[config.mk]
export PLATFORM = ihp-sg13g2
export DESIGN_NAME = dual_prio_decoder
export DESIGN_NICKNAME = d
export VERILOG_FILES = /design/src/rtl/dual_prio_decoder.sv
export SDC_FILE = /design/constraint.sdc
export NUM_CORES = 1
export LEC_CHECK = 0
export ABC_AREA = 1
export ABC_CLOCK_PERIOD_IN_PS = 2000
export BUFFER_PORTS_ARGS = -buffer_cell sg13g2_buf_1
export CAP_MARGIN = 40
export CORE_MARGIN = 25
export CORE_UTILIZATION = 35
export CTS_CLUSTER_DIAMETER = 200
export DETAILED_ROUTE_END_ITERATION = 12
export HOLD_SLACK_MARGIN = 0.12
export PLACE_DENSITY = 0.59
export SETUP_SLACK_MARGIN = 0.3
export SKIP_LAST_GASP = 1
export SLEW_MARGIN = 25
export SYNTH_ARGS = -nofsm -noshare
export SYNTH_HDL_FRONTEND = slang
export SYNTH_SLANG_ARGS = --single-unit
[constraint.sdc]
create_clock -name clk -period 2 [get_ports clk]
set_clock_uncertainty 0.2 [all_clocks]
set_input_delay 0.2 -clock clk [delete_from_list [all_inputs] [get_ports clk]]
set_output_delay 0.2 -clock clk [all_outputs]
set_load 0.01 [all_outputs]
[src/rtl/dual_prio_decoder.sv]
// rtl/dual_prio_decoder.sv - priority-index pair decoder with output FIFO (optional error counter: DPD_ERRCNT_EN)
module dual_prio_decoder #(
    parameter int FIFO_DEPTH = 2
) (
    input  logic        clk,
    input  logic        rst_n,
    input  logic [3:0]  first,
    input  logic [3:0]  second,
    input  logic        in_valid,
    output logic        in_ready,
    output logic [11:0] out,
    output logic        out_valid,
    input  logic        out_ready,
`ifdef DPD_ERRCNT_EN
    output logic        err,
    output logic [7:0]  err_cnt
`else
    output logic        err
`endif
);
    localparam int AW = $clog2(FIFO_DEPTH);
    localparam logic [AW:0] DEPTH_C = (AW+1)'(FIFO_DEPTH);
    localparam logic [3:0] NONE = 4'hF;

    logic [11:0]   mem_q [FIFO_DEPTH];
    logic [AW-1:0] wr_ptr_q, wr_ptr_d;
    logic [AW-1:0] rd_ptr_q, rd_ptr_d;
    logic [AW:0]   cnt_q, cnt_d;
    logic          err_q, err_d;

    logic          accept, illegal, push, pop;
    logic [11:0]   vec;

    function automatic logic [11:0] decode(input logic [3:0] idx);
        decode = (idx < 4'd12) ? (12'b1 << idx) : 12'b0;
    endfunction

    // Indices 12..14 are reserved; a valid pair is strictly descending with F only trailing.
    always_comb begin
        illegal = 1'b0;
        if ((first >= 4'd12 && first != NONE) || (second >= 4'd12 && second != NONE))
            illegal = 1'b1;
        else if (first == NONE && second != NONE)
            illegal = 1'b1;
        else if (first != NONE && second != NONE && first <= second)
            illegal = 1'b1;
    end

    assign vec       = decode(first) | decode(second);
    assign in_ready  = (cnt_q < DEPTH_C);
    assign out_valid = (cnt_q != '0);
    assign out       = out_valid ? mem_q[rd_ptr_q] : 12'b0;
    assign err       = err_q;

    assign accept = in_valid && in_ready;
    assign push   = accept && !illegal;
    assign pop    = out_valid && out_ready;

    always_comb begin
        wr_ptr_d = wr_ptr_q;
        rd_ptr_d = rd_ptr_q;
        cnt_d    = cnt_q;
        err_d    = accept && illegal;
        if (push) wr_ptr_d = wr_ptr_q + 1'b1;
        if (pop)  rd_ptr_d = rd_ptr_q + 1'b1;
        if (push && !pop)      cnt_d = cnt_q + 1'b1;
        else if (pop && !push) cnt_d = cnt_q - 1'b1;
    end

    always_ff @(posedge clk or negedge rst_n) begin
        if (!rst_n) begin
            wr_ptr_q <= '0;
            rd_ptr_q <= '0;
            cnt_q    <= '0;
            err_q    <= 1'b0;
        end else begin
            wr_ptr_q <= wr_ptr_d;
            rd_ptr_q <= rd_ptr_d;
            cnt_q    <= cnt_d;
            err_q    <= err_d;
        end
    end

    // Storage needs no reset: out is masked to zero whenever the queue is empty.
    always_ff @(posedge clk) begin
        if (push) mem_q[wr_ptr_q] <= vec;
    end

`ifdef DPD_ERRCNT_EN
    logic [7:0] err_cnt_q, err_cnt_d;

    always_comb begin
        err_cnt_d = err_cnt_q;
        if (accept && illegal && err_cnt_q != 8'hFF) err_cnt_d = err_cnt_q + 8'd1;
    end

    always_ff @(posedge clk or negedge rst_n) begin
        if (!rst_n) err_cnt_q <= 8'd0;
        else        err_cnt_q <= err_cnt_d;
    end

    assign err_cnt = err_cnt_q;
`endif

endmodule

==> results of run 1 <==
[synthesized netlist by cell type]
| cell | instances | area share |
|---|---|---|
| dfrbpq_1 | 29 | 0.43 |
| nand2_2 | 18 | 0.059 |
| buf_8 | 4 | 0.028 |
| nor2_1 | 7 | 0.015 |
| xnor2_1 | 2 | 0.0087 |
| nand2_1 | 52 | 0.11 |
| inv_2 | 1 | 0.0022 |
| inv_8 | 2 | 0.011 |
| a21oi_1 | 16 | 0.044 |
| buf_4 | 1 | 0.0044 |
| inv_1 | 23 | 0.038 |
| tiehi | 1 | 0.0022 |
| nor2b_1 | 1 | 0.0027 |
| nand4_1 | 9 | 0.029 |
| nor2_2 | 2 | 0.0066 |
| inv_4 | 2 | 0.0066 |
| nand3_1 | 35 | 0.096 |
| buf_16 | 2 | 0.027 |
| buf_1 | 6 | 0.013 |
| o21ai_1 | 24 | 0.066 |
[registers in the layout, summed over array words and instances, names as in the netlist]
register / cells
mem_q: 24
cnt_q: 2
err: 1
rd_ptr_q: 1
wr_ptr_q: 1
[cells by family (layout without fill, tap and decap cells)]
group	Yosys count	in the layout	share of synthesized area
buffers and inverters	41	108	0.130
and+or+nand+nor	124	124	0.322
xor gates and xnor gates	2	2	0.00873
AOI/OAI and AO/OA	40	40	0.109
other	1	24	0.00218
DFF	29	29	0.427
[what timing repair did]
item,in CTS,in global routing
endpoints found under the setup margin,0,1
endpoints found under the hold margin,31,0
setup buffers,0,1
hold buffers,28,0
[metal layers]
layer   global-route usage  wire [microns]  vias to the layer above
Metal1                   -               -                      951
Metal2               0.102            3340                      751
Metal3              0.0718            2930                       21
Metal4                   0              59                        0
Metal5                   0               0                        -
[worst max-delay path: stages]
cell and delay, ns:
dlygate4sd3_1 0.34, buf_1 0.07, nor2b_1 0.12, nand3_1 0.16
inv_4 0.08, buf_2 0.12, buf_1 0.15, nand3_1 0.15
nand2_2 0.06
[worst min-delay path by stage]
stage,slack (ns),startpoint,endpoint
after floorplan,0.07,mem_q[1][10],mem_q[1][10]
after global placement,0.08,mem_q[1][2],mem_q[1][2]
after detailed placement,0.08,mem_q[1][6],mem_q[1][6]
after CTS,0.12,cnt_q[0],cnt_q[0]
after global routing,0.15,cnt_q[0],cnt_q[1]
final,0.12,cnt_q[0],cnt_q[0]
[power by group through the flow]
stage	Sequential (mW)	Combinational (mW)	Clock, mW
after global routing	1.19	0.896	0.346
after floorplan	1.16	0.433	0
after detailed placement	1.20	0.574	0
after global placement	1.20	0.567	0
final	1.17	0.787	0.311
after CTS	1.17	0.801	0.317
[metrics by stage]
| stage | std cells | setup slack, ns | utilization | power, mW |
|---|---|---|---|---|
| 2_1_floorplan | 260 | 0.706 | - | 1.59 |
| 3_5_place_dp | 286 | 0.196 | 0.386 | 1.77 |
| 5_1_grt | 327 | 0.318 | 0.453 | 2.43 |
| 3_3_place_gp | 286 | 0.238 | 0.386 | 1.76 |
| 4_1_cts | 326 | 0.382 | 0.452 | 2.28 |
| 6_report | 327 | 0.451 | 0.453 | 2.27 |
[cell type report]
| cell class | instances | share of cell area |
|---|---|---|
| clock inverters | 3 | 0.00394 |
| clock buffers | 9 | 0.0315 |
| tie cells | 24 | 0.0420 |
| inverters | 28 | 0.0459 |
| repair buffers | 68 | 0.182 |
| flip-flops and latches | 29 | 0.342 |
| multi-input cells | 166 | 0.352 |
==> results.ini, run 1 <==
[outcome]
status = completed

[die]
rows = 25
tap-cell-count = 0
io_pins = 27
initial_core_util = 0.363
die_area_sq_um = 21700
die_x_microns = 147
core-area_sq_um = 9160
die_y_microns = 147

[final_layout]
syn2layout_area_growth_pct = 24.8
regArea_sq_um = 1420
fill_cells = 603
multi_input_area_sq_um = 1460
final_common_cell = nand2_1
drive_gt1_frac = 0.116
fin_nets = 338
fin_area_sq_um = 4150
diodes = 0
final_cell_mix = nand2_1 (52), buf_1 (36), nand3_1 (35)

[global_route]
grt_pass1_vias = 1829
groute.usage.overall = 0.0425
grt_max_degree = 9
grt_pass1_wl_microns = 10400
overflow = 0
antenna_found_initial = 0

[routing]
finalWirelength_microns = 6330
num_vias = 1723
vias_per_cell = 5.27
routedWlPerCell_microns = 19.4
drt_iter0_drc = 51
dr.pass1.iters = 4
drc_errors = 0
postRouteAntennaNets = 0

[yosys]
ys_seq_area_frac = 0.427
ys_ff_latch = 29
syn_area_per_cell_sq_um = 14.0
synth_area_sq_um = 3320
syn_inst = 237
ys_types = 20
yosys_warnings = 1

[timing]
grt_setup_unrepaired = no
worstMarginPinSlew_ns = 0.243
fin_setup_tns_ns = 0
hold-worst-slack_ns = 0.115
drv_fanout = 0
max-slew-margin-rel = 0.903
max_freq_mhz = 646
finalHoldViolCount = 0
drv_slew = 0
finalSetupViolations = 0
period_needed_ns = 1.55
post-route-period-util = 0.775

[power]
switching_share = 0.271
powerDensity_nw_per_um2 = 546
intPower_mw = 1.65
power.leakage_nw = 325
p_comb_frac = 0.347
pwr-share-seq = 0.516
pwr-share-clk = 0.137
ir_worst_vdd_mv = 6.64
power_switching_uw = 615

[critical_path]
required_ns = 1.90
critical_path.startpoint = in_valid
start_kind = input port
reg2reg_from = cnt_q[1]
crit_type = input port to flip-flop
cp_max_fo = 8
r2r-end = mem_q[0][7]
reg2reg_depth = 7
crit_end = mem_q[0][7]
arrival_ns = 1.45
worstSetupEndpointType = flip-flop
rrSetupSlack_ns = 0.68

[min_path]
hold_depth = 2
hp-class = flip-flop to flip-flop

[place]
dpl.hpwl_microns = 4880
port_buffers = 26
place.gp.congestion = 0.485
placed_area_sq_um = 3540

[clocking]
clock-root-buffer = buf_4
cts-buffers-inserted = 9
clockBufferDepth = 2
htreeDepth = 3
ctsResizeCount = 0
clock_latency_ns = 0.22
clock-sinks = 29
cts_tree = done
path_clk_slew_ns = 0.04

[run]
max_cap_violations = 0

Note: power is estimated with default switching activity, not from simulation.
==> inputs of run 2 (changes only) <==
--- a/config.mk
+++ b/config.mk
@@ -6,7 +6,7 @@
 export NUM_CORES = 1
 export LEC_CHECK = 0
 export ABC_AREA = 1
-export ABC_CLOCK_PERIOD_IN_PS = 2000
+export ABC_CLOCK_PERIOD_IN_PS = 1250
 export BUFFER_PORTS_ARGS = -buffer_cell sg13g2_buf_1
 export CAP_MARGIN = 40
 export CORE_MARGIN = 25
@@ -14,7 +14,7 @@
 export CTS_CLUSTER_DIAMETER = 200
 export DETAILED_ROUTE_END_ITERATION = 12
 export HOLD_SLACK_MARGIN = 0.12
-export PLACE_DENSITY = 0.59
+export PLACE_DENSITY = 0.61
 export SETUP_SLACK_MARGIN = 0.3
 export SKIP_LAST_GASP = 1
 export SLEW_MARGIN = 25
==> constraint.sdc (replaced) <==
create_clock -name clk -period 1.25 [get_ports clk]
set_clock_uncertainty 0.2 [all_clocks]
set_input_delay 0.125 -clock clk [delete_from_list [all_inputs] [get_ports clk]]
set_output_delay 0.125 -clock clk [all_outputs]
set_load 0.01 [all_outputs]
==> run 2 against run 1 <==
  * The flow now finishes with violations (hold timing)
  * Design area rose by 6.8%
  * Wire length is 0.40% lower
  * Critical path depth unchanged
  * Critical endpoint is now mem_q[0][2]
  * Sequential share of layout area shrank 2.1 points
  * Final cell count is 5.2% higher
  * Utilization grew 3.1 points
  * Largest power group unchanged
  * Critical path type is now flip-flop to flip-flop
  * Global-route usage is 0.19 points lower
==> results.ini, run 2 (synthesis results as in run 1) <==
[critical_path]
crit_type = flip-flop to flip-flop
start_kind = flip-flop
required_ns = 1.15
worstSetupEndpointType = flip-flop
cp_max_fo = 5
reg2reg_depth = 9
arrival_ns = 1.09

[timing]
max-slew-margin-rel = 0.940
finalSetupViolations = 0
period_needed_ns = 1.19
max_freq_mhz = 843
grt_setup_unrepaired = yes
drv_slew = 0
drv_fanout = 0
hold-worst-slack_ns = -0.0938
post-route-period-util = 0.948
worstMarginPinSlew_ns = 0.149
finalHoldViolCount = 1

[final_layout]
fin_nets = 355
diodes = 0
fill_cells = 592
largest_reg_flops = 24
final_cells = 344
final_cell_mix = buf_1 (39), nand2_2 (37), nand3_1 (35)
reg_top3 = mem_q (24), cnt_q (2)
utilization = 0.484
regArea_sq_um = 1430
multi_input_area_sq_um = 1550
drive_gt1_frac = 0.305
syn2layout_area_growth_pct = 33.3
final_common_cell = buf_1
largest-register = mem_q

[run]
max_cap_violations = 0

[routing]
metal4RoutedLength_microns = 110
drc_errors = 0
finalWirelength_microns = 6300
num_vias = 1728
metal2Wirelength_microns = 3440
drt_iter0_drc = 78
routedWlPerCell_microns = 18.3
metal3WireLength_microns = 2760
postRouteAntennaNets = 0
dr.pass1.iters = 4
vias_per_cell = 5.02

[power]
power.leakage_nw = 315
ir_worst_vdd_mv = 6.60
powerDensity_nw_per_um2 = 866

[clocking]
path_clk_slew_ns = 0.04
cts_tree = done
clock-sinks = 29
clockBufferDepth = 2
clock_latency_ns = 0.22
cts_hold_buf = 2
cts-buffers-inserted = 9
htreeDepth = 3
clock-root-buffer = buf_4

[die]
die_y_microns = 147
tap-cell-count = 0
io_pins = 27
die_area_sq_um = 21700
die_x_microns = 147
core-area_sq_um = 9160
rows = 25
initial_core_util = 0.363

[global_route]
grt_max_degree = 9
use_metal4 = 0.00191
use_metal3 = 0.0659
grt_pass1_vias = 1783
grt_pass1_wl_microns = 9940
antenna_found_initial = 0
grtUsagemetal2 = 0.0987
busiest_layer = Metal2
overflow = 0
groute.usage.overall = 0.0406

[place]
port_buffers = 26
place.gp.congestion = 0.479
dp.cells = 316
dpl.hpwl_microns = 5060

[min_path]
hp-class = input port to flip-flop
hold_depth = 3

[outcome]
status = complete, but fails checks
violations = hold timing

==> run 2: cell count changes in the layout (fill, tap and decap cells not counted), moves of 3 or more <==
cell	previous run	this run
dlygate4sd3_1	28	2
buf_4	9	12
nand2_2	18	37
buf_8	0	12
buf_1	36	39
buf_2	4	28
nand2_1	52	33
dfrbpq_1	29	26
dfrbpq_2	0	3
==> run 2: final cells by class <==
type / instances / share of cell area
Clock buffer: 9 / 0.0295
Clock inverter: 3 / 0.00369
Inverter: 28 / 0.0434
Multi-Input combinational cell: 166 / 0.350
Sequential cell: 29 / 0.322
Tie cell: 24 / 0.0393
Timing Repair Buffer: 85 / 0.213
==> run 2: report_power, final <==
part	internal [mW]	switching (mW)
Clock	0.270	0.225
Combinational	0.743	0.687
Sequential	1.75	0.160
==> run 2: repair_timing <==
action                                  CTS  global route
setup buffers                            11             3
endpoints found under the setup margin   40            41
cloned                                    0             0
resized for setup                        39            24
pin swaps                                 5             0
endpoints found under the hold margin    33            23
==> run 2: final timing paths <==
kind,startpoint,end,slack (ns)
min,out_ready,rd_ptr_q,-0.09
max reg2reg,cnt_q[1],mem_q[0][2],0.06
min reg2reg,mem_q[1][9],mem_q[1][9],0.08
min in group asynchronous,rst_n,rd_ptr_q,0.35
max in group asynchronous,rst_n,wr_ptr_q,0.48
max,cnt_q[1],mem_q[0][2],0.06
==> run 2: metrics by stage <==
| stage | power [mW] | worst slack (ns) | instance area (sq um) | setup TNS [ns] |
|---|---|---|---|---|
| after global placement | 2.95 | -0.131 | 3860 | -2.33 |
| final | 3.84 | 0.0644 | 4430 | 0 |
| after floorplan | 2.56 | 0.0307 | 3490 | 0 |
| after detailed placement | 2.97 | -0.143 | 3860 | -2.75 |
| after CTS | 3.76 | 0.0519 | 4310 | 0 |
| after global routing | 4.07 | -0.0233 | 4430 | -0.180 |
==> run 2: worst max-delay path, cell delays in order, from the launching register on <==
cell and delay [ns]:
dfrbpq_2 0.19, buf_2 0.08, nor2b_2 0.05, nand3_1 0.14
inv_4 0.08, buf_1 0.08, nand2_2 0.06, buf_2 0.11
nand2_2 0.03, nand2_1 0.05
==> run 2: per-layer routing <==
| layer | part of all wire | up-vias |
|---|---|---|
| Metal1 | - | 989 |
| Metal2 | 0.55 | 720 |
| Metal3 | 0.44 | 19 |
| Metal4 | 0.017 | 0 |
| Metal5 | 0 | - |
==> inputs of run 3 (changes only) <==
--- a/config.mk
+++ b/config.mk
@@ -13,6 +13,7 @@
 export CORE_UTILIZATION = 35
 export CTS_CLUSTER_DIAMETER = 200
 export DETAILED_ROUTE_END_ITERATION = 12
+export GPL_TIMING_DRIVEN = 0
 export HOLD_SLACK_MARGIN = 0.12
 export PLACE_DENSITY = 0.61
 export SETUP_SLACK_MARGIN = 0.3
@@ -21,3 +22,4 @@
 export SYNTH_ARGS = -nofsm -noshare
 export SYNTH_HDL_FRONTEND = slang
 export SYNTH_SLANG_ARGS = --single-unit
+export TNS_END_PERCENT = 20
==> run 3 against run 2 <==
  * The flow still finishes with violations (hold timing)
  * First-iteration DRC count fell by 2.6%
  * Die area did not move
  * Sequential share of layout area rose by 0.14 points
  * Sequential cell count did not move
  * Final cell count fell by 4.1%
  * Design area fell by 0.57%
  * Utilization fell by 0.28 points
  * Wire length rose by 8.6%
  * Setup slack got worse by 0.032 ns
  * Critical endpoint is now out[2]
  * Highest routed layer is now Metal5
==> results.ini, run 3 (synthesis results as in run 1) <==
[critical_path]
required_ns = 0.93
r2r-end = mem_q[1][8]
rrSetupSlack_ns = 0.06
worstSetupEndpointType = output pin
reg2reg_depth = 8
start_kind = flip-flop
arrival_ns = 0.89
crit_end = out[2]
cp_max_fo = 3
reg2reg_from = cnt_q[1]
critical_path.startpoint = cnt_q[1]
crit_type = flip-flop to output pin

[routing]
dr.pass1.iters = 4
drc_errors = 0
postRouteAntennaNets = 0
num_vias = 1690
routedWlPerCell_microns = 20.7
finalWirelength_microns = 6840
vias_per_cell = 5.12
drt_iter0_drc = 76

[place]
place.gp.congestion = 0.478
port_buffers = 23
dpl.hpwl_microns = 4980
pre_cts_slack_ns = -0.452

[final_layout]
final_common_cell = nand2_1
reg_top3 = mem_q (24), cnt_q (2)
fin_nets = 341
largest-register = mem_q
diodes = 0
drive_gt1_frac = 0.258
largest_reg_flops = 24
final_cell_mix = nand2_1 (45), nand3_1 (35), buf_1 (34)
syn2layout_area_growth_pct = 32.5

[outcome]
violations = hold timing
status = complete, but fails checks

[clocking]
htreeDepth = 3
cts-buffers-inserted = 9
clockBufferDepth = 2
path_clk_slew_ns = 0.04
clock-root-buffer = buf_4
clock_latency_ns = 0.22
clock-sinks = 29
cts_hold_buf = 2
cts_tree = done

[global_route]
grt_pass1_wl_microns = 10800
groute.usage.overall = 0.0449
grt_pass1_vias = 1818
grt_max_degree = 9
overflow = 0
antenna_found_initial = 0

[power]
ir_worst_vdd_mv = 6.82
finalPower_mw = 3.85
power.leakage_nw = 322
powerDensity_nw_per_um2 = 873

[timing]
worstMarginPinSlew_ns = 0.181
hold-worst-slack_ns = -0.0574
drv_slew = 0
fin_setup_tns_ns = 0
finalSetupViolations = 0
max_freq_mhz = 821
max-slew-margin-rel = 0.928
finalHoldViolCount = 1
drv_fanout = 0
period_needed_ns = 1.22
grt_setup_unrepaired = yes
setup_slack_ns = 0.0320
post-route-period-util = 0.974

[die]
die_x_microns = 147
io_pins = 27
core-area_sq_um = 9160
die_y_microns = 147
rows = 25
die_area_sq_um = 21700
initial_core_util = 0.363
tap-cell-count = 0

[min_path]
hp-class = input port to flip-flop

[run]
max_cap_violations = 0

[run 3: changes by cell type in the layout (fill, tap and decap cells not counted), moves of 2 or more]
cell,previous run,this run
buf_8,12,10
buf_4,12,15
nand2_1,33,45
buf_16,1,5
buf_1,39,34
nand2_2,37,25
buf_2,28,14
[run 3: critical path, cell delays in order (launching register included)]
cell and delay, ns:
dfrbpq_2 0.21, nor2_2 0.04, inv_2 0.04, buf_8 0.08
buf_1 0.08, o21ai_1 0.06, a21oi_1 0.07, buf_1 0.10
[run 3: worst min-delay path by stage]
stage / from / endpoint / slack (ns) / cells past startpoint
after floorplan: in_valid / err / 0.01 / 2
after global placement: mem_q[1][7] / mem_q[1][7] / 0.08 / 2
after detailed placement: mem_q[1][9] / mem_q[1][9] / 0.08 / 2
after CTS: out_ready / rd_ptr_q / -0.06 / 3
after global routing: out_ready / rd_ptr_q / -0.07 / 3
final: out_ready / rd_ptr_q / -0.06 / 3
[run 3: timing repair]
item	in CTS	in global routing
setup endpoints to repair	40	42
pin swaps	4	5
setup buffers	17	5
gates resized for setup	56	8
endpoints found under the hold margin	33	28
gates cloned	0	0
[run 3: final cells by class]
cell class | count | area, sq um
fill | 571 | 4760
buffer | 13 | 292
inverter | 28 | 194
multi-input combinational | 166 | 1510
sequential | 29 | 1420
clock buffer | 9 | 131
clock inverter | 3 | 16.3
tie | 24 | 174
timing repair buffer | 58 | 664
[run 3: power by group]
group	switching, mW	total (mW)	internal (mW)
Sequential	0.140	1.89	1.75
Combinational	0.723	1.46	0.737
Clock	0.231	0.501	0.270
Total	1.09	3.85	2.75
[run 3: stage by stage]
step | hold WS, ns | util | area [sq um] | instances
floorplan | 0.0106 | - | 3490 | 260
global placement | 0.0757 | 0.399 | 3660 | 283
detailed placement | 0.0782 | 0.408 | 3740 | 294
CTS | -0.0621 | 0.472 | 4320 | 325
global route | -0.0658 | 0.481 | 4410 | 330
finish | -0.0574 | 0.481 | 4410 | 330
[run 3: routing by layer]
metal | up-vias | GRT usage | wire (microns)
Metal5 | - | 0 | 16
Metal4 | 2 | 0 | 31
Metal3 | 8 | 0.0734 | 2970
Metal2 | 725 | 0.110 | 3830
Metal1 | 955 | - | -
